This run uses the ASAP7 PDK with modified .lib files. The gates' delay, capacitance and power values were changed, so the results differ from those of the original ASAP7. The other PDK files (.lef, .gds, wire RC) are unchanged.

File: config.mk
export PLATFORM = asap7
export DESIGN_NAME = mby_msh_col_wr_arb
export DESIGN_NICKNAME = d
export VERILOG_FILES = /design/src/rtl/mby_msh_col_wr_arb.sv
export SDC_FILE = /design/constraint.sdc
export NUM_CORES = 1
export LEC_CHECK = 0
export ABC_CLOCK_PERIOD_IN_PS = 590
export BUFFER_PORTS_ARGS = -buffer_cell BUFx4_ASAP7_75t_R
export CAP_MARGIN = 20
export CORE_MARGIN = 3
export CORE_UTILIZATION = 48
export CORNER = TC
export DETAILED_ROUTE_END_ITERATION = 7
export GPL_TIMING_DRIVEN = 0
export PLACE_DENSITY = 0.81
export SLEW_MARGIN = 30
export SYNTH_ARGS = -nofsm -noshare
export SYNTH_HDL_FRONTEND = slang
export SYNTH_SLANG_ARGS = --single-unit
export TC_NLDM_LIB_FILES = /design/modified/asap7sc7p5t_AO_RVT_TT_nldm_211120.lib /design/modified/asap7sc7p5t_INVBUF_RVT_TT_nldm_220122.lib /design/modified/asap7sc7p5t_OA_RVT_TT_nldm_211120.lib /design/modified/asap7sc7p5t_SIMPLE_RVT_TT_nldm_211120.lib /design/modified/asap7sc7p5t_SEQ_RVT_TT_nldm_220123.lib
File: constraint.sdc
# times in ps, capacitances in fF
create_clock -name mclk -period 590 [get_ports mclk]
set_clock_uncertainty 20 [all_clocks]
set_input_delay 59 -clock mclk [delete_from_list [all_inputs] [get_ports mclk]]
set_output_delay 59 -clock mclk [all_outputs]
set_load 1 [all_outputs]
File: src/rtl/mby_msh_col_wr_arb.sv
// Credit-based round-robin arbiter: NUM_REQ local writers share one mesh column write port; MBY_MSH_COL_WR_ARB_PERF_CNT_EN adds per-requester grant counters.
// Latency: a handshake at edge N presents the write on o_wr_* in cycle N+1.
// Backpressure: o_req_rdy stays low while the registered credit count is zero or i_reset is high.
module mby_msh_col_wr_arb #(
   parameter int NUM_REQ = 4,
   parameter int ADDR_W  = 20,
   parameter int DATA_W  = 64,
   parameter int CREDITS = 8,
   parameter int CNT_W   = 16
) (
   input  logic                          mclk,
   input  logic                          i_reset,
   input  logic [NUM_REQ-1:0]            i_req_vld,
   input  logic [NUM_REQ*ADDR_W-1:0]     i_req_addr,
   input  logic [NUM_REQ*DATA_W-1:0]     i_req_data,
   output logic [NUM_REQ-1:0]            o_req_rdy,
   output logic                          o_wr_vld,
   output logic [ADDR_W-1:0]             o_wr_addr,
   output logic [DATA_W-1:0]             o_wr_data,
   output logic [$clog2(NUM_REQ)-1:0]    o_wr_src,
   input  logic                          i_crd_rtn,
   output logic [$clog2(CREDITS+1)-1:0]  o_crd_cnt,
`ifdef MBY_MSH_COL_WR_ARB_PERF_CNT_EN
   output logic [NUM_REQ*CNT_W-1:0]      o_grant_cnt,
`endif
   output logic                          o_crd_err
);

   localparam int SRC_W = $clog2(NUM_REQ);
   localparam int CRD_W = $clog2(CREDITS+1);
   localparam logic [CRD_W-1:0] CRD_MAX  = CRD_W'(CREDITS);
   localparam logic [SRC_W:0]   NREQ     = (SRC_W+1)'(NUM_REQ);
   localparam logic [SRC_W-1:0] LAST_REQ = SRC_W'(NUM_REQ-1);

   logic [SRC_W-1:0] ptr;
   logic [SRC_W-1:0] win;
   logic [SRC_W-1:0] ptr_nxt;
   logic             found;
   logic             grant;
   logic [CRD_W-1:0] crd;
   logic [CRD_W-1:0] crd_nxt;
   logic             crd_ovf;

   // Scan from ptr upward with wrap; the first valid requester wins.
   always_comb begin : winner_search
      logic [SRC_W:0]   sum;
      logic [SRC_W-1:0] cand;
      win   = '0;
      found = 1'b0;
      sum   = '0;
      cand  = '0;
      for (int i = 0; i < NUM_REQ; i++) begin
         sum = {1'b0, ptr} + (SRC_W+1)'(i);
         if (sum >= NREQ) begin
            sum = sum - NREQ;
         end
         cand = sum[SRC_W-1:0];
         if (!found && i_req_vld[cand]) begin
            found = 1'b1;
            win   = cand;
         end
      end
   end

   assign grant   = found && (crd != '0) && !i_reset;
   assign ptr_nxt = (win == LAST_REQ) ? '0 : win + SRC_W'(1);

   always_comb begin
      o_req_rdy = '0;
      if (grant) begin
         o_req_rdy[win] = 1'b1;
      end
   end

   // A return with the pool already full and nothing consumed is an overflow.
   always_comb begin
      crd_nxt = crd;
      crd_ovf = 1'b0;
      case ({grant, i_crd_rtn})
         2'b10: crd_nxt = crd - CRD_W'(1);
         2'b01: begin
            if (crd == CRD_MAX) begin
               crd_ovf = 1'b1;
            end else begin
               crd_nxt = crd + CRD_W'(1);
            end
         end
         default: crd_nxt = crd;
      endcase
   end

   always_ff @(posedge mclk) begin
      if (i_reset) begin
         crd       <= CRD_MAX;
         ptr       <= '0;
         o_wr_vld  <= 1'b0;
         o_wr_addr <= '0;
         o_wr_data <= '0;
         o_wr_src  <= '0;
         o_crd_err <= 1'b0;
      end else begin
         crd      <= crd_nxt;
         o_wr_vld <= grant;
         if (crd_ovf) begin
            o_crd_err <= 1'b1;
         end
         if (grant) begin
            ptr       <= ptr_nxt;
            o_wr_addr <= i_req_addr[win*ADDR_W +: ADDR_W];
            o_wr_data <= i_req_data[win*DATA_W +: DATA_W];
            o_wr_src  <= win;
         end
      end
   end

   assign o_crd_cnt = crd;

`ifdef MBY_MSH_COL_WR_ARB_PERF_CNT_EN
   always_ff @(posedge mclk) begin
      if (i_reset) begin
         o_grant_cnt <= '0;
      end else if (grant) begin
         o_grant_cnt[win*CNT_W +: CNT_W] <= o_grant_cnt[win*CNT_W +: CNT_W] + CNT_W'(1);
      end
   end
`else
   // Grant statistics are not built in this configuration.
`endif

endmodule

File: asap7_excerpts/config.mk
# Some lines of asap7/config.mk
# The design's config.mk overrides what is set with ?=.
export DONT_USE_CELLS          = *x1p*_ASAP7* *xp*_ASAP7*
export DONT_USE_CELLS          += SDF* ICG*
export IO_PLACER_H             ?= M4
export IO_PLACER_V             ?= M5
export PLACE_DENSITY ?= 0.60
export MIN_ROUTING_LAYER       ?= M2
export MIN_CLK_ROUTING_LAYER   ?= M4
export MAX_ROUTING_LAYER       ?= M7
File: asap7_excerpts/tech.lef
# Some lines of asap7/lef/asap7_tech_1x_201209.lef
LAYER M1
  TYPE ROUTING ;
  DIRECTION VERTICAL ;
  PITCH 0.036 ;
  WIDTH 0.018 ;
END M1
LAYER M2
  TYPE ROUTING ;
  DIRECTION HORIZONTAL ;
  WIDTH 0.018 ;
  PITCH 0.045 0.036 ;
END M2
LAYER M3
  TYPE ROUTING ;
  DIRECTION VERTICAL ;
  PITCH 0.036 ;
  WIDTH 0.018 ;
END M3
LAYER M4
  TYPE ROUTING ;
  DIRECTION HORIZONTAL ;
  PITCH 0.048 ;
  WIDTH 0.024 ;
END M4
LAYER M5
  TYPE ROUTING ;
  DIRECTION VERTICAL ;
  PITCH 0.048 ;
  WIDTH 0.024 ;
END M5
LAYER M6
  TYPE ROUTING ;
  DIRECTION HORIZONTAL ;
  PITCH 0.064 ;
  WIDTH 0.032 ;
END M6
LAYER M7
  TYPE ROUTING ;
  DIRECTION VERTICAL ;
  PITCH 0.064 ;
  WIDTH 0.032 ;
  TYPE ROUTING ;
  DIRECTION VERTICAL ;
END M7
# Some lines of asap7/lef/asap7sc7p5t_28_R_1x_220121a.lef
SITE asap7sc7p5t
  CLASS CORE ;
  SIZE 0.054 BY 0.270 ;
END asap7sc7p5t
File: asap7_excerpts/setRC.tcl
# Some lines of asap7/setRC.tcl
# kohm/um and fF/um, for estimates until the routed wires are extracted.
set_layer_rc -layer M2 -resistance 4.62311E-02 -capacitance 1.84542E-01
set_layer_rc -layer M3 -resistance 3.63251E-02 -capacitance 1.53955E-01
set_layer_rc -layer M4 -resistance 2.03083E-02 -capacitance 1.89434E-01
set_layer_rc -layer M5 -resistance 1.93005E-02 -capacitance 1.71593E-01
set_layer_rc -layer M6 -resistance 1.18619E-02 -capacitance 1.76146E-01
set_layer_rc -layer M7 -resistance 1.25311E-02 -capacitance 1.47030E-01
set_wire_rc -signal -resistance 3.23151E-02 -capacitance 1.73323E-01
set_wire_rc -clock -resistance 5.13971E-02 -capacitance 1.44549E-01
File: asap7_excerpts/modified/cells.lib
/* Modified .lib (not the original ASAP7 values) */
/* Excerpt of the modified library that the flow read. It holds, for a selection of cell families,
   the type with the most total area after synthesis (run 1). Some cells of the worst setup path
   after synthesis (run 1) are included. Delay tables are given for some arcs of that path, cut to
   the rows and columns near its slews and loads. Where several tables fit an arc's edges, the
   slowest sets its delay; tables that set no delay on this path are left out. The other tables are
   samples, cut to their first index points. All files have the units and conditions of the first.
   Other cells, attributes and tables are omitted. */
/* /design/modified/asap7sc7p5t_AO_RVT_TT_nldm_211120.lib (modified) */
library (asap7sc7p5t_AO_RVT_TT_nldm_211120) {
  delay_model : table_lookup;
  capacitive_load_unit (1,ff);
  leakage_power_unit : "1pW";
  time_unit : "1ps";
  voltage_unit : "1V";
  nom_voltage : 0.7;
  lu_table_template (delay_template_7x7_x1) {
    variable_1 : input_net_transition;
    variable_2 : total_output_net_capacitance;
  }
  power_lut_template (power_template_7x7_x1) {
    variable_1 : input_transition_time;
    variable_2 : total_output_net_capacitance;
  }
  cell (AO221x1_ASAP7_75t_R) {
    area : 0.1458;
    leakage_power () {
      value : 114.909;
    }
    pin (Y) {
      direction : output;
      function : "(A1 * A2) + (B1 * B2) + (C)";
      max_capacitance : 46.08;
      internal_power () {
        related_pin : "C";
        when : "(!A1 * !A2 * !B1 * !B2)";
        rise_power (power_template_7x7_x1) {
          index_1 ("5, 10");
          index_2 ("0.72, 1.44, 2.88");
          values ( \
            "0.111898, 0.116397, 0.120621", \
            "0.109209, 0.113515, 0.118036" \
          );
        }
      }
    }
    pin (A1) {
      direction : input;
      capacitance : 0.509663;
      rise_capacitance : 0.502115;
      fall_capacitance : 0.509663;
    }
    pin (A2) {
      direction : input;
      capacitance : 0.472614;
      rise_capacitance : 0.470223;
      fall_capacitance : 0.472614;
    }
    pin (B1) {
      direction : input;
      capacitance : 0.559263;
      rise_capacitance : 0.559057;
      fall_capacitance : 0.559263;
    }
    pin (B2) {
      direction : input;
      capacitance : 0.52375;
      rise_capacitance : 0.52375;
      fall_capacitance : 0.517757;
    }
    pin (C) {
      direction : input;
      capacitance : 0.520191;
      rise_capacitance : 0.513272;
      fall_capacitance : 0.520191;
    }
  }
  cell (AOI21x1_ASAP7_75t_R) {
    area : 0.11664;
    pin (Y) {
      direction : output;
      function : "(!A1 * !B) + (!A2 * !B)";
      max_capacitance : 23.04;
      timing () {
        related_pin : "A2";
        timing_sense : negative_unate;
        timing_type : combinational;
        cell_rise (delay_template_7x7_x1) {
          index_1 ("10, 20");
          index_2 ("0.72, 1.44, 2.88");
          values ( \
            "14.0659, 17.5313, 24.317", \
            "17.0807, 20.7753, 27.6088" \
          );
        }
      }
    }
    pin (A1) {
      direction : input;
      capacitance : 1.20152;
      rise_capacitance : 1.18674;
      fall_capacitance : 1.20152;
    }
    pin (A2) {
      direction : input;
      capacitance : 1.04035;
      rise_capacitance : 1.04035;
      fall_capacitance : 1.03946;
    }
    pin (B) {
      direction : input;
      capacitance : 1.22512;
      rise_capacitance : 1.22512;
      fall_capacitance : 1.22299;
    }
  }
}
/* /design/modified/asap7sc7p5t_INVBUF_RVT_TT_nldm_220122.lib (modified) */
library (asap7sc7p5t_INVBUF_RVT_TT_nldm_211120) {
  lu_table_template (delay_template_7x7_x1) {
    variable_1 : input_net_transition;
    variable_2 : total_output_net_capacitance;
  }
  cell (BUFx2_ASAP7_75t_R) {
    area : 0.0729;
    leakage_power () {
      value : 204.639;
    }
    pin (Y) {
      direction : output;
      function : "A";
      max_capacitance : 92.16;
    }
    pin (A) {
      direction : input;
      capacitance : 0.587707;
      rise_capacitance : 0.587707;
      fall_capacitance : 0.587653;
    }
  }
  cell (BUFx6f_ASAP7_75t_R) {
    area : 0.1458;
    pin (Y) {
      direction : output;
      function : "A";
      max_capacitance : 184.32;
      timing () {
        related_pin : "A";
        timing_sense : positive_unate;
        timing_type : combinational;
        cell_rise (delay_template_7x7_x1) {
          index_1 ("20, 40, 80");
          index_2 ("2.88, 5.76, 11.52");
          values ( \
            "25.2486, 28.3292, 33.7576", \
            "31.6292, 34.8041, 40.2921", \
            "40.3293, 43.6532, 49.2367" \
          );
        }
      }
    }
    pin (A) {
      direction : input;
      capacitance : 1.32316;
      rise_capacitance : 1.32186;
      fall_capacitance : 1.32316;
    }
  }
  cell (INVx1_ASAP7_75t_R) {
    area : 0.04374;
    leakage_power () {
      value : 56.7863;
    }
    pin (Y) {
      direction : output;
      function : "!A";
      max_capacitance : 46.08;
      timing () {
        related_pin : "A";
        timing_sense : negative_unate;
        timing_type : combinational;
        cell_fall (delay_template_7x7_x1) {
          index_1 ("40, 80");
          index_2 ("0.72, 1.44");
          values ( \
            "15.5247, 20.8524", \
            "20.3083, 27.7499" \
          );
        }
      }
    }
    pin (A) {
      direction : input;
      capacitance : 0.619928;
      rise_capacitance : 0.619928;
      fall_capacitance : 0.619647;
    }
  }
}
/* /design/modified/asap7sc7p5t_OA_RVT_TT_nldm_211120.lib (modified) */
library (asap7sc7p5t_OA_RVT_TT_nldm_211120) {
  lu_table_template (delay_template_7x7_x1) {
    variable_1 : input_net_transition;
    variable_2 : total_output_net_capacitance;
  }
  power_lut_template (power_template_7x7_x1) {
    variable_1 : input_transition_time;
    variable_2 : total_output_net_capacitance;
  }
  cell (OA211x2_ASAP7_75t_R) {
    area : 0.11664;
    leakage_power () {
      value : 253.514;
    }
    pin (Y) {
      direction : output;
      function : "(A1 * B * C) + (A2 * B * C)";
      max_capacitance : 92.16;
      timing () {
        related_pin : "A1";
        timing_sense : positive_unate;
        timing_type : combinational;
        cell_rise (delay_template_7x7_x1) {
          index_1 ("5, 10");
          index_2 ("1.44, 2.88");
          values ( \
            "40.1158, 46.5", \
            "42.2644, 48.6566" \
          );
        }
      }
      internal_power () {
        related_pin : "C";
        when : "(!A1 * A2 * B)";
        rise_power (power_template_7x7_x1) {
          index_1 ("5, 10, 20");
          index_2 ("1.44, 2.88, 5.76");
          values ( \
            "0.127716, 0.131911, 0.137271", \
            "0.126378, 0.130668, 0.136396", \
            "0.125425, 0.129386, 0.13477" \
          );
        }
      }
    }
    pin (A1) {
      direction : input;
      capacitance : 0.502735;
      rise_capacitance : 0.497617;
      fall_capacitance : 0.502735;
    }
    pin (A2) {
      direction : input;
      capacitance : 0.532415;
      rise_capacitance : 0.532151;
      fall_capacitance : 0.532415;
    }
    pin (B) {
      direction : input;
      capacitance : 0.405626;
      rise_capacitance : 0.405626;
      fall_capacitance : 0.399175;
    }
    pin (C) {
      direction : input;
      capacitance : 0.416588;
      rise_capacitance : 0.416588;
      fall_capacitance : 0.407732;
    }
  }
}
/* /design/modified/asap7sc7p5t_SIMPLE_RVT_TT_nldm_211120.lib (modified) */
library (asap7sc7p5t_SIMPLE_RVT_TT_nldm_211120) {
  lu_table_template (delay_template_7x7_x1) {
    variable_1 : input_net_transition;
    variable_2 : total_output_net_capacitance;
  }
  cell (AND3x1_ASAP7_75t_R) {
    area : 0.08748;
    leakage_power () {
      value : 160.208;
    }
    pin (Y) {
      direction : output;
      function : "(A * B * C)";
      max_capacitance : 46.08;
    }
    pin (A) {
      direction : input;
      capacitance : 0.672321;
      rise_capacitance : 0.671576;
      fall_capacitance : 0.672321;
    }
    pin (B) {
      direction : input;
      capacitance : 0.630437;
      rise_capacitance : 0.630437;
      fall_capacitance : 0.616855;
    }
    pin (C) {
      direction : input;
      capacitance : 0.629611;
      rise_capacitance : 0.629611;
      fall_capacitance : 0.614776;
    }
  }
  cell (AND4x1_ASAP7_75t_R) {
    area : 0.10206;
    pin (Y) {
      direction : output;
      function : "(A * B * C * D)";
      max_capacitance : 46.08;
      timing () {
        related_pin : "B";
        timing_sense : positive_unate;
        timing_type : combinational;
        cell_fall (delay_template_7x7_x1) {
          index_1 ("5, 10, 20");
          index_2 ("1.44, 2.88, 5.76");
          values ( \
            "17.0624, 21.85, 31.0938", \
            "18.9114, 23.7108, 32.9607", \
            "22.2709, 27.0574, 36.3349" \
          );
        }
      }
    }
    pin (A) {
      direction : input;
      capacitance : 0.677867;
      rise_capacitance : 0.676548;
      fall_capacitance : 0.677867;
    }
    pin (B) {
      direction : input;
      capacitance : 0.629874;
      rise_capacitance : 0.629874;
      fall_capacitance : 0.616933;
    }
    pin (C) {
      direction : input;
      capacitance : 0.626207;
      rise_capacitance : 0.626207;
      fall_capacitance : 0.611143;
    }
    pin (D) {
      direction : input;
      capacitance : 0.647268;
      rise_capacitance : 0.647268;
      fall_capacitance : 0.632474;
    }
  }
  cell (FAx1_ASAP7_75t_R) {
    area : 0.20412;
    leakage_power () {
      value : 193.092;
    }
    pin (CON) {
      direction : output;
      function : "(!A * !B) + (!A * !CI) + (!B * !CI)";
      max_capacitance : 46.08;
      timing () {
        related_pin : "CI";
        timing_sense : negative_unate;
        timing_type : combinational;
        when : "(!A * B)";
        cell_rise (delay_template_7x7_x1) {
          index_1 ("20, 40, 80");
          index_2 ("0.72, 1.44");
          values ( \
            "25.1684, 31.5913", \
            "32.1361, 38.7865", \
            "41.9006, 50.8595" \
          );
        }
      }
    }
    pin (SN) {
      direction : output;
      function : "(A * B * !CI) + (A * !B * CI) + (!A * B * CI) + (!A * !B * !CI)";
      max_capacitance : 46.08;
    }
    pin (A) {
      direction : input;
      capacitance : 2.33851;
      rise_capacitance : 2.33381;
      fall_capacitance : 2.33851;
    }
    pin (B) {
      direction : input;
      capacitance : 2.55579;
      rise_capacitance : 2.5547;
      fall_capacitance : 2.55579;
    }
    pin (CI) {
      direction : input;
      capacitance : 1.91291;
      rise_capacitance : 1.91014;
      fall_capacitance : 1.91291;
    }
  }
  cell (NAND2x1_ASAP7_75t_R) {
    area : 0.08748;
    leakage_power () {
      value : 100.359;
    }
    pin (Y) {
      direction : output;
      function : "(!A) + (!B)";
      max_capacitance : 46.08;
      timing () {
        related_pin : "B";
        timing_sense : negative_unate;
        timing_type : combinational;
        cell_fall (delay_template_7x7_x1) {
          index_1 ("40, 80");
          index_2 ("1.44, 2.88, 5.76");
          values ( \
            "26.5317, 36.3723, 51.4249", \
            "33.579, 47.132, 67.5902" \
          );
        }
      }
    }
    pin (A) {
      direction : input;
      capacitance : 1.11891;
      rise_capacitance : 1.11891;
      fall_capacitance : 1.07799;
    }
    pin (B) {
      direction : input;
      capacitance : 1.11907;
      rise_capacitance : 1.11739;
      fall_capacitance : 1.11907;
    }
  }
  cell (NOR2x2_ASAP7_75t_R) {
    area : 0.1458;
    leakage_power () {
      value : 150.996;
    }
    pin (Y) {
      direction : output;
      function : "(!A * !B)";
      max_capacitance : 92.16;
      timing () {
        related_pin : "A";
        timing_sense : negative_unate;
        timing_type : combinational;
        cell_rise (delay_template_7x7_x1) {
          index_1 ("5, 10");
          index_2 ("1.44, 2.88");
          values ( \
            "14.8911, 19.4582", \
            "17.2724, 21.8691" \
          );
        }
      }
    }
    pin (A) {
      direction : input;
      capacitance : 2.66449;
      rise_capacitance : 2.57044;
      fall_capacitance : 2.66449;
    }
    pin (B) {
      direction : input;
      capacitance : 2.83015;
      rise_capacitance : 2.83015;
      fall_capacitance : 2.82006;
    }
  }
  cell (OR3x1_ASAP7_75t_R) {
    area : 0.08748;
    leakage_power () {
      value : 164.973;
    }
    pin (Y) {
      direction : output;
      function : "(A) + (B) + (C)";
      max_capacitance : 46.08;
      timing () {
        related_pin : "C";
        timing_sense : positive_unate;
        timing_type : combinational;
        cell_fall (delay_template_7x7_x1) {
          index_1 ("5, 10, 20, 40");
          index_2 ("0.72, 1.44");
          values ( \
            "32.9935, 37.2121", \
            "34.3073, 38.5515", \
            "36.7717, 41.0101", \
            "41.1235, 45.4036" \
          );
        }
      }
    }
    pin (A) {
      direction : input;
      capacitance : 0.721641;
      rise_capacitance : 0.721641;
      fall_capacitance : 0.719083;
    }
    pin (B) {
      direction : input;
      capacitance : 0.674736;
      rise_capacitance : 0.660926;
      fall_capacitance : 0.674736;
    }
    pin (C) {
      direction : input;
      capacitance : 0.675085;
      rise_capacitance : 0.659987;
      fall_capacitance : 0.675085;
    }
  }
  cell (XNOR2x2_ASAP7_75t_R) {
    area : 0.16038;
    leakage_power () {
      value : 201.056;
    }
    pin (Y) {
      direction : output;
      function : "(A * B) + (!A * !B)";
      max_capacitance : 92.16;
      timing () {
        related_pin : "A";
        timing_sense : positive_unate;
        timing_type : combinational;
        when : "B";
        cell_rise (delay_template_7x7_x1) {
          index_1 ("5, 10, 20");
          index_2 ("1.44, 2.88");
          values ( \
            "39.5491, 46.2235", \
            "41.6343, 48.3079", \
            "45.6945, 52.346" \
          );
        }
      }
    }
    pin (A) {
      direction : input;
      capacitance : 1.43953;
      rise_capacitance : 1.43322;
      fall_capacitance : 1.43953;
    }
    pin (B) {
      direction : input;
      capacitance : 1.39172;
      rise_capacitance : 1.39172;
      fall_capacitance : 1.23694;
    }
  }
}
/* /design/modified/asap7sc7p5t_SEQ_RVT_TT_nldm_220123.lib (modified) */
library (asap7sc7p5t_SEQ_RVT_TT_nldm_220123) {
  lu_table_template (delay_template_7x7) {
    variable_1 : input_net_transition;
    variable_2 : total_output_net_capacitance;
  }
  power_lut_template (passive_power_template_7x1) {
    variable_1 : input_transition_time;
  }
  cell (DFFHQNx1_ASAP7_75t_R) {
    area : 0.2916;
    leakage_power () {
      value : 305.55;
    }
    pin (QN) {
      direction : output;
      function : "IQN";
      max_capacitance : 46.08;
      timing () {
        related_pin : "CLK";
        timing_sense : non_unate;
        timing_type : rising_edge;
        cell_rise (delay_template_7x7) {
          index_1 ("5, 10");
          index_2 ("2.88, 5.76");
          values ( \
            "90.1393, 110.234", \
            "92.756, 112.848" \
          );
        }
      }
    }
    pin (CLK) {
      direction : input;
      capacitance : 0.617157;
      rise_capacitance : 0.616807;
      fall_capacitance : 0.617157;
      internal_power () {
        when : "(!D * !QN)";
        fall_power (passive_power_template_7x1) {
          index_1 ("5, 10, 20");
          values ( \
            "0.591052, 0.587517, 0.581441" \
          );
        }
      }
    }
    pin (D) {
      direction : input;
      capacitance : 0.726469;
      rise_capacitance : 0.726469;
      fall_capacitance : 0.722418;
    }
    ff (IQN,IQNN) {
      clocked_on : "CLK";
      next_state : "!D";
    }
  }
}
The following results are with the modified .lib, not the original.
-- The excerpt's cells in the synthesized netlist (run 1)
- cells by type (library cell ; count ; area of all instances (um^2)):
    DFFHQNx1 ; 94 ; 27.410
    OA211x2 ; 220 ; 25.661
    AO221x1 ; 63 ; 9.185
    BUFx2 ; 113 ; 8.238
    AND3x1 ; 89 ; 7.786
    INVx1 ; 126 ; 5.511
    AOI21x1 ; 35 ; 4.082
    NAND2x1 ; 39 ; 3.412
    OR3x1 ; 36 ; 3.149
    AND4x1 ; 27 ; 2.756
    BUFx6f ; 17 ; 2.479
    NOR2x2 ; 3 ; 0.437
    FAx1 ; 1 ; 0.204
    XNOR2x2 ; 1 ; 0.160
    types not in the excerpt (17) ; 224 ; 23.955
    all cells ; 1088 ; 124.426

-- Slew, load and delay along the worst setup path after synthesis (run 1)
Ideal clock, no wire load.
- path type: register -> register
- launch clock arrival: 0.0 ps
- arcs (library cell ; timing arc ; transitions ; input slew (ps) ; load capacitance (fF) ; arc delay (ps)):
    DFFHQNx1 ; CLK to QN ; rise to rise ; 0.0 ; 4.69 ; 100.1
    AND3x1 ; A to Y ; rise to rise ; 78.5 ; 2.19 ; 43.6
    AO221x1 ; A2 to Y ; rise to rise ; 25.9 ; 1.32 ; 41.1
    BUFx6f ; A to Y ; rise to rise ; 23.4 ; 7.45 ; 31.0
    BUFx2 ; A to Y ; rise to rise ; 19.8 ; 6.53 ; 42.3
    NAND2x1 ; B to Y ; rise to fall ; 41.3 ; 3.29 ; 38.9
    FAx1 ; CI to CON ; fall to rise ; 47.7 ; 1.25 ; 39.2
    INVx1 ; A to Y ; rise to fall ; 54.0 ; 0.62 ; 16.3
    AND4x1 ; B to Y ; fall to fall ; 18.4 ; 1.66 ; 22.5
    OR3x1 ; C to Y ; fall to fall ; 14.7 ; 1.04 ; 37.4
    AOI21x1 ; A2 to Y ; fall to rise ; 18.4 ; 0.73 ; 16.6
- arrival: 429.1 ps
- required time: 540.0 ps
- slack: 110.9 ps

The following results are with the modified .lib, not the original.
==> results of run 1 <==
cells by family after synthesis:
kind of cell / after synthesis / synth area share
buffers and inverters: 271 / 0.142
AND/OR/NAND/NOR: 216 / 0.158
AO/OA/AOI/OAI: 505 / 0.477
adder cells (fa/ha/maj): 1 / 0.00164
flip-flops: 94 / 0.220
XOR/XNOR: 1 / 0.00129
flip-flops by register name, indices dropped and copies added (netlist names):
signal and flops:
o_wr_vld 1, o_crd_cnt 4, o_wr_addr 20, o_wr_src 2, o_crd_err 1, o_wr_data 64, ptr 2
per-layer routing:
layer / global-route usage / share of wire / up-vias
M1: - / - / 5194
M2: 0.251 / 0.30 / 7287
M3: 0.224 / 0.40 / 1368
M4: 0.0992 / 0.20 / 329
M5: 0.0808 / 0.10 / 5
M6: 0 / 0 / 2
M7: 0 / 0.00018 / -
worst reg2reg max path, delay by kind of cell (launching register included):
kind | cells | stage delay (ps)
AO/OA/AOI/OAI | 4 | 209
buffers and inverters | 4 | 167
AND/OR/NAND/NOR | 1 | 20
flip-flops | 1 | 94
area by class of cell:
cell class              instances  area (sq um)  share of cell area
multi-input cells             723          79.4               0.434
repair buffers                553          53.1               0.290
flip-flops and latches         94          27.4               0.150
plain buffers                 141          12.0              0.0657
inverters                     128          5.67              0.0310
well taps                     116          3.38              0.0185
clock buffers                  10          1.24             0.00677
clock inverters                 6         0.700             0.00382
how the worst max path moves through the flow:
stage | endpoint | slack (ps)
floorplan | o_crd_cnt[2] | 111
global placement | o_req_rdy[0] | 38
detailed placement | o_req_rdy[0] | 37
CTS | o_req_rdy[0] | 0.6
global route | o_req_rdy[2] | -1
finish | o_req_rdy[2] | 14
power by group:
part	switching (mW)	leakage, nW	internal (mW)
sequential	0.0258	28.4	0.267
clock	0.0859	2.99	0.0459
combinational	0.278	220	0.327
metrics by stage:
| step | worst slack, ps | TNS [ps] | utilization | hold slack (ps) |
|---|---|---|---|---|
| CTS | 0.570 | 0 | 0.724 | 0.209 |
| detailed placement | 36.9 | 0 | 0.685 | 79.2 |
| finish | 14.2 | 0 | 0.729 | 2.93 |
| global placement | 38.2 | 0 | 0.685 | 75.3 |
| global route | -1.07 | -1.07 | 0.729 | 0.170 |
| floorplan | 111 | 0 | - | 56.2 |
placed cells by master, fill, tap and decap left out, drive strengths merged:
cell type / instances
AO221: 64
CKINVDC: 1
NAND2: 41
OR3: 36
OA21: 105
AND2: 15
OR2: 1
OA31: 1
AO31: 1
AND4: 27
NOR2: 4
OA211: 220
OR4: 3
AOI221: 17
OAI21: 7
DFFHQN: 94
INV: 133
BUF: 704
AO32: 1
AND3: 89
FA: 1
AO21: 54
XNOR2: 1
AOI21: 35
repair_timing:
action / in CTS / in global routing
resized for setup: 9 / 1
setup endpoints to repair: 4 / 4
gates cloned: 0 / 0
hold buffers: 102 / 4
setup buffers: 4 / 10
pin swaps: 1 / 0
endpoints found under the hold margin: 50 / 4
==> flow_summary.toml, run 1 <==
[logic_synthesis]
synth_seq_cells = 94
synth_common_cells = "OA211x2 (220), INVx1 (126), BUFx2 (113)"
synth_top_cell_by_area = "DFFHQNx1"
yosysWarnings = 1
synth_top_area_frac = 0.220
yosys-top-cells-area = "DFFHQNx1 (22%), OA211x2 (21%), OA21x2 (8.6%), AO221x1 (7.4%), BUFx2 (6.6%)"
synthFlopType = "DFFHQNx1"
synth.most_common_cell = "OA211x2"
synth_nets = 1432
async_flop_share = 0
ys_types = 31
yosysSeqAreaShare = 0.220
syn-cell-area_sq_um = 124
avgSynthCellArea_sq_um = 0.114
syn_inst = 1088

[power_and_ir_drop]
powerDensity_mw_per_mm2 = 5630
finalPower_mw = 1.03
vdd_drop_max_uv = 2620
p_leak_nw = 252

[grt]
grt_start_max_net_pins = 20
grt_pass1_wl_mm = 7.81
grt_usage = 0.131
grt_pass1_vias = 12354
grt_overflow = 0

[clocking]
clockBufferDepth = 2
clk_pin_slew_worst_paths_ps = 45
clk_latency_ps = 94
cts_buffers = 9
htreeDepth = 3
cts_tree = "built"
cts_root_buffer = "BUFx4"
cts_sinks = 94

[setup_path]
cp_num_buf_inv = 5
r2r_start = "ptr[0]"
crit_path_top_delay_cell = "DFFHQNx1"
r2r-end = "o_wr_data[18]"
cp.depth = 9
cp.required_ps = 511
r2r.worst_path.cells = 9
crit_arrival_ps = 497
critPathKind = "reg2out"
path_common_cell = "BUFx6f"
r2r_slack_ps = 89
path_cells = "AND3x2 -> AO221x1 -> BUFx6f -> INVx3 -> BUFx6f -> AND4x1 -> BUFx6f -> AND2x2 -> BUFx4"
setup.worst_path.end_class = "primary output"
crit_start = "o_crd_cnt[1]"
cp_max_fo = 14
start_kind = "register"
cp_top_family = "buffers and inverters"
cpPeakStageDelay_ps = 109

[drt]
wl_per_cell_um = 3.21
wl_m2_mm = 1.68
drtPass1Iterations = 4
m4_length_mm = 1.15
via_per_inst = 8.01
wl_m3_mm = 2.26
ant_nets = 0
drt-total-wl_mm = 5.68
detail_route.drc_violations = 0
drt_iter0_drc = 636
vias = 14185

[final_layout]
nNetsFinal = 1994
instances_no_fill = 1771
syn2layout_area_growth_pct = 47.1
drive_above_1_share = 0.642
fillers = 1396
diodes = 0
final_area_sq_um = 183

[timing]
finalCritPeriodShare = 0.976
period_minus_slack_ps = 576
max_freq_mhz = 1740
tightest_slew_ps = 131
finalMaxSlewViolations = 0
slew_headroom = 0.592
finalHoldViolations = 0
setup_viol = 0

[hold_path]
hp-class = "in2reg"
hold_depth = 4
hold_end = "o_wr_addr[10]"
hp-start = "i_req_addr[50]"

[floorplanning]
die_h_um = 22.1
start_util = 0.495
dieArea_sq_um = 488
die_w_um = 22.1
core_sq_um = 251
rows = 58
io_pins = 439

[placement]
dpl.cell_count = 1637
routabilityCongestion = 0.591
dp_hpwl_mm = 4.66
placed_cell_area_sq_um = 172
io_buffers = 433

[run_status]
status = "complete, no violations"

[job]
drv_cap = 0
(Power assumes the default switching activity.)
==> run 2, diff against run 1 <==
Settings changed: RECOVER_POWER set to 50.
The following results are with the modified .lib, not the original.
==> run 2 against run 1 <==
Clock power about the same. Worst hold slack about the same. Critical path depth unchanged. Sequential power is essentially flat. Worst setup slack about the same. Clock-buffer cell count unchanged. Register-to-register slack is essentially flat. Cell count is the same. Non-clock buffer count unchanged. Cell area is essentially flat. Via count about the same.
==> flow_summary.toml, run 2 (same netlist as run 1, synthesis figures left out) <==
[timing]
finalHoldViolations = 0
finalMaxSlewViolations = 0
slew_headroom = 0.592
finalCritPeriodShare = 0.976
setup_ws_ps = 14.2
tns_ps = 0
setup_viol = 0
fin_hold_ws_ps = 2.93
max_freq_mhz = 1740
tightest_slew_ps = 131
period_minus_slack_ps = 576

[clocking]
clockBufferDepth = 2
cts_sinks = 94
cts_root_buffer = "BUFx4"
clk_pin_slew_worst_paths_ps = 45
cts_buffers = 9
clk_latency_ps = 94
htreeDepth = 3
cts_tree = "built"

[drt]
drt-total-wl_mm = 5.68
detail_route.drc_violations = 0
drt_iter0_drc = 636
wl_per_cell_um = 3.21
vias = 14181
drtPass1Iterations = 4
ant_nets = 0
via_per_inst = 8.01

[power_and_ir_drop]
powerDensity_mw_per_mm2 = 5630
vdd_drop_max_uv = 2730
p_leak_nw = 251

[grt]
grt_start_max_net_pins = 20
grt_pass1_wl_mm = 7.81
grt_usage = 0.131
grt_pass1_vias = 12354
grt_overflow = 0

[floorplanning]
die_h_um = 22.1
die_w_um = 22.1
dieArea_sq_um = 488
core_sq_um = 251
io_pins = 439
rows = 58
start_util = 0.495

[setup_path]
r2r_start = "ptr[0]"
cp_max_fo = 14
cp.required_ps = 511
start_kind = "register"
crit_arrival_ps = 497
crit_start = "o_crd_cnt[1]"
setup.worst_path.end_class = "primary output"
critPathKind = "reg2out"

[placement]
io_buffers = 433
dp_hpwl_mm = 4.66
routabilityCongestion = 0.591
dpl.cell_count = 1637
dp_slack_ps = 36.9

[final_layout]
fillers = 1397
multi_input_area_sq_um = 79.4
instances_no_fill = 1771
finish.utilization = 0.729
syn2layout_area_growth_pct = 47.1
diodes = 0
regArea_sq_um = 27.4
nNetsFinal = 1994
mostFrequentLayoutCell = "BUFx4"
drive_above_1_share = 0.642
top_register = "o_wr_data"
final_cell_mix = "BUFx4 (442), OA211x2 (220), BUFx2 (218), INVx1 (127), OA21x2 (105)"
largest_register_ffs = 64

[run_status]
status = "complete, no violations"

[job]
drv_cap = 0

[hold_path]
hp-start = "i_req_addr[50]"
hp-class = "in2reg"
==> run 2: power by group <==
group,switching [mW],internal [mW]
logic,0.278,0.327
registers,0.0257,0.267
clock network,0.0859,0.0459
==> run 2: repair_timing <==
action	in CTS	in global routing
hold buffers	102	4
hold endpoints to repair	50	4
pin swaps	1	0
endpoints found under the setup margin	4	4
resized for setup	9	1
setup buffers	4	10
==> run 2: per-layer routing <==
metal	vias up	share of wire	GRT usage	routed length, um
M1	5194	-	-	-
M7	-	0.00018	0	1
M4	329	0.20	0.0992	1150
M5	5	0.10	0.0808	589
M2	7286	0.30	0.251	1680
M6	2	0	0	0
M3	1365	0.40	0.224	2260
==> run 2: final timing paths <==
kind	to	slack (ps)	depth (start not counted)
worst max register to register	o_wr_data[18]	89	9
worst min register to register	o_wr_data[8]	81	2
worst max-delay path	o_req_rdy[2]	14	9
worst min-delay path	o_wr_addr[10]	3	4
==> run 2: cell type report <==
| class | instances | area share |
|---|---|---|
| clock inverter | 6 | 0.00382 |
| tap | 116 | 0.0185 |
| clock buffer | 10 | 0.00677 |
| inverter | 128 | 0.0310 |
| sequential | 94 | 0.150 |
| timing repair buffer | 553 | 0.290 |
| buffer | 141 | 0.0657 |
| multi-input combinational | 723 | 0.434 |
==> run 2: stage by stage <==
step | total power, mW | instance area, sq um
after global placement | 0.862 | 172
final | 1.03 | 183
after floorplan | 0.665 | 124
after CTS | 1.02 | 182
after detailed placement | 0.865 | 172
after global routing | 1.06 | 183
==> run 2: critical path, stage by stage, from the launching register on <==
cell and delay [ps]:
DFFHQNx1 109, AND3x2 35, AO221x1 42, BUFx6f 30
INVx3 11, BUFx6f 26, AND4x1 46, BUFx6f 40
AND2x2 25, BUFx4 30
==> run 3, diff against run 2 <==
--- a/config.mk
+++ b/config.mk
@@ -13,2 +13,3 @@
 export CORNER = TC
+export CTS_BUF_LIST = BUFx8_ASAP7_75t_R
 export DETAILED_ROUTE_END_ITERATION = 7
@@ -17,2 +18,3 @@
 export RECOVER_POWER = 50
+export SETUP_SLACK_MARGIN = 2.0
 export SLEW_MARGIN = 30
==> constraint.sdc (replaced) <==
# times in ps, capacitances in fF
create_clock -name mclk -period 590 [get_ports mclk]
set_clock_uncertainty 20 [all_clocks]
set_input_delay 29.5 -clock mclk [delete_from_list [all_inputs] [get_ports mclk]]
set_output_delay 29.5 -clock mclk [all_outputs]
set_load 1 [all_outputs]
The following results are with the modified .lib, not the original.
==> run 3 against run 2 <==
Register-to-register slack worse by 3 ps. Total power up 1.6%. Sequential power about the same. Clock-buffer cell count down 1. Worst setup slack better by 7.7 ps. Cell count up 0.73%. Wire length up 0.65%. Via count up 0.53%. Global-route usage up 0.20 points. Clock power up 11%. Sequential share of layout area down 0.067 points.
==> flow_summary.toml, run 3 (same netlist as run 1, synthesis figures left out) <==
[drt]
detail_route.drc_violations = 0
drt_iter0_drc = 622
wl_m2_mm = 1.65
ant_nets = 0
via_per_inst = 7.99
wl_per_cell_um = 3.21
drtPass1Iterations = 4
wl_m3_mm = 2.29
vias = 14256
m4_length_mm = 1.18
drt-total-wl_mm = 5.72

[setup_path]
r2r_start = "o_crd_cnt[1]"
start_kind = "register"
r2r.worst_path.cells = 10
critPathKind = "reg2out"
cp.required_ps = 541
setup.worst_path.end_class = "primary output"
cp_max_fo = 10
crit_arrival_ps = 519
r2r_slack_ps = 86
crit_start = "o_crd_cnt[1]"

[timing]
finalMaxSlewViolations = 0
period_minus_slack_ps = 568
setup_ws_ps = 21.9
grt_setup_unrepaired = "false"
tightest_slew_ps = 130
max_freq_mhz = 1760
fin_hold_ws_ps = 6.18
finalCritPeriodShare = 0.963
setup_viol = 0
finalHoldViolations = 0
tns_ps = 0
slew_headroom = 0.594

[final_layout]
largest_register_ffs = 64
nNetsFinal = 2007
drive_above_1_share = 0.644
diodes = 0
mostFrequentLayoutCell = "BUFx4"
syn2layout_area_growth_pct = 47.8
final_cell_mix = "BUFx4 (433), BUFx2 (244), OA211x2 (220), INVx1 (127), OA21x2 (105)"
finish.utilization = 0.732
final_area_sq_um = 184
top_register = "o_wr_data"

[power_and_ir_drop]
switching_power_mw = 0.392
p_leak_nw = 252
clock_power_share = 0.141
vdd_drop_max_uv = 2790
seq_power_share = 0.281
powerDensity_mw_per_mm2 = 5690
p_int_mw = 0.654
switching_share = 0.374
p_comb_frac = 0.578

[run_status]
status = "complete, no violations"

[floorplanning]
core_sq_um = 251
io_pins = 439
die_w_um = 22.1
rows = 58
die_h_um = 22.1
start_util = 0.495
dieArea_sq_um = 488

[grt]
grt_overflow = 0
grt_pass1_wl_mm = 7.91
grt_pass1_vias = 12586
grt_start_max_net_pins = 16
grt_usage = 0.133

[clocking]
clk_pin_slew_worst_paths_ps = 29
cts_tree = "built"
htreeDepth = 3
cts_buffers = 9
clk_latency_ps = 78
cts_sinks = 94
clockBufferDepth = 2
cts_root_buffer = "BUFx8"

[placement]
dp_slack_ps = 66.4
dp_hpwl_mm = 4.66
placed_cell_area_sq_um = 172
io_buffers = 433
routabilityCongestion = 0.591

[hold_path]
hold_depth = 3
hp-start = "i_reset"
hp-class = "in2reg"

[job]
drv_cap = 0
## run 3: cell count changes in the layout (fill, tap and decap cells not counted), moves of 9 or more
cell   previous run  this run
BUFx2           218       244
BUFx3            21         9
BUFx4           442       433
BUFx8             0         9
## run 3: repair_timing
item                                   4_1_cts  5_1_grt
resized for setup                            1        1
setup buffers                                3        0
setup endpoints to repair                    3        1
endpoints found under the hold margin       52        0
hold buffers                               129        0
## run 3: power by group through the flow
stage | Combinational [mW] | Clock, mW | Sequential (mW)
after floorplan | 0.365 | 0 | 0.300
after CTS | 0.602 | 0.147 | 0.294
after detailed placement | 0.563 | 0 | 0.303
after global placement | 0.560 | 0 | 0.302
final | 0.605 | 0.147 | 0.294
after global routing | 0.629 | 0.153 | 0.296
## run 3: stage by stage
| stage | total power, mW | std cells |
|---|---|---|
| 2_1_floorplan | 0.665 | 1088 |
| 3_3_place_gp | 0.862 | 1637 |
| 3_5_place_dp | 0.865 | 1637 |
| 4_1_cts | 1.04 | 1785 |
| 5_1_grt | 1.08 | 1784 |
| 6_report | 1.05 | 1784 |
## run 3: worst paths after layout
path,to
worst max-delay path,o_req_rdy[1]
worst min-delay path,o_crd_cnt[0]
worst max register to register,o_crd_cnt[2]
worst min register to register,o_wr_src[0]
## run 3: critical path, cell delays in order, from the launching register on
cell	delay (ps)
DFFHQNx1	104
AND3x1	42
AO221x1	42
BUFx6f	33
BUFx2	57
NOR2x2	47
BUFx3	51
AND2x2	26
BUFx4	33
## run 3: routing by layer
layer | vias to the layer above | track usage | part of all wire
M3 | 1457 | 0.229 | 0.40
M2 | 7231 | 0.254 | 0.29
M1 | 5220 | - | -
M7 | - | 0 | 0
M4 | 338 | 0.101 | 0.21
M6 | 2 | 0 | 0.00070
M5 | 8 | 0.0804 | 0.10
## run 3: final cells by class
| class | count | area [sq um] |
|---|---|---|
| buffer | 142 | 11.9 |
| clock buffer | 9 | 1.57 |
| clock inverter | 7 | 0.787 |
| fill | 1370 | 67.2 |
| inverter | 128 | 5.67 |
| multi-input combinational | 723 | 79.4 |
| sequential | 94 | 27.4 |
| tap | 116 | 3.38 |
| timing repair buffer | 565 | 53.8 |
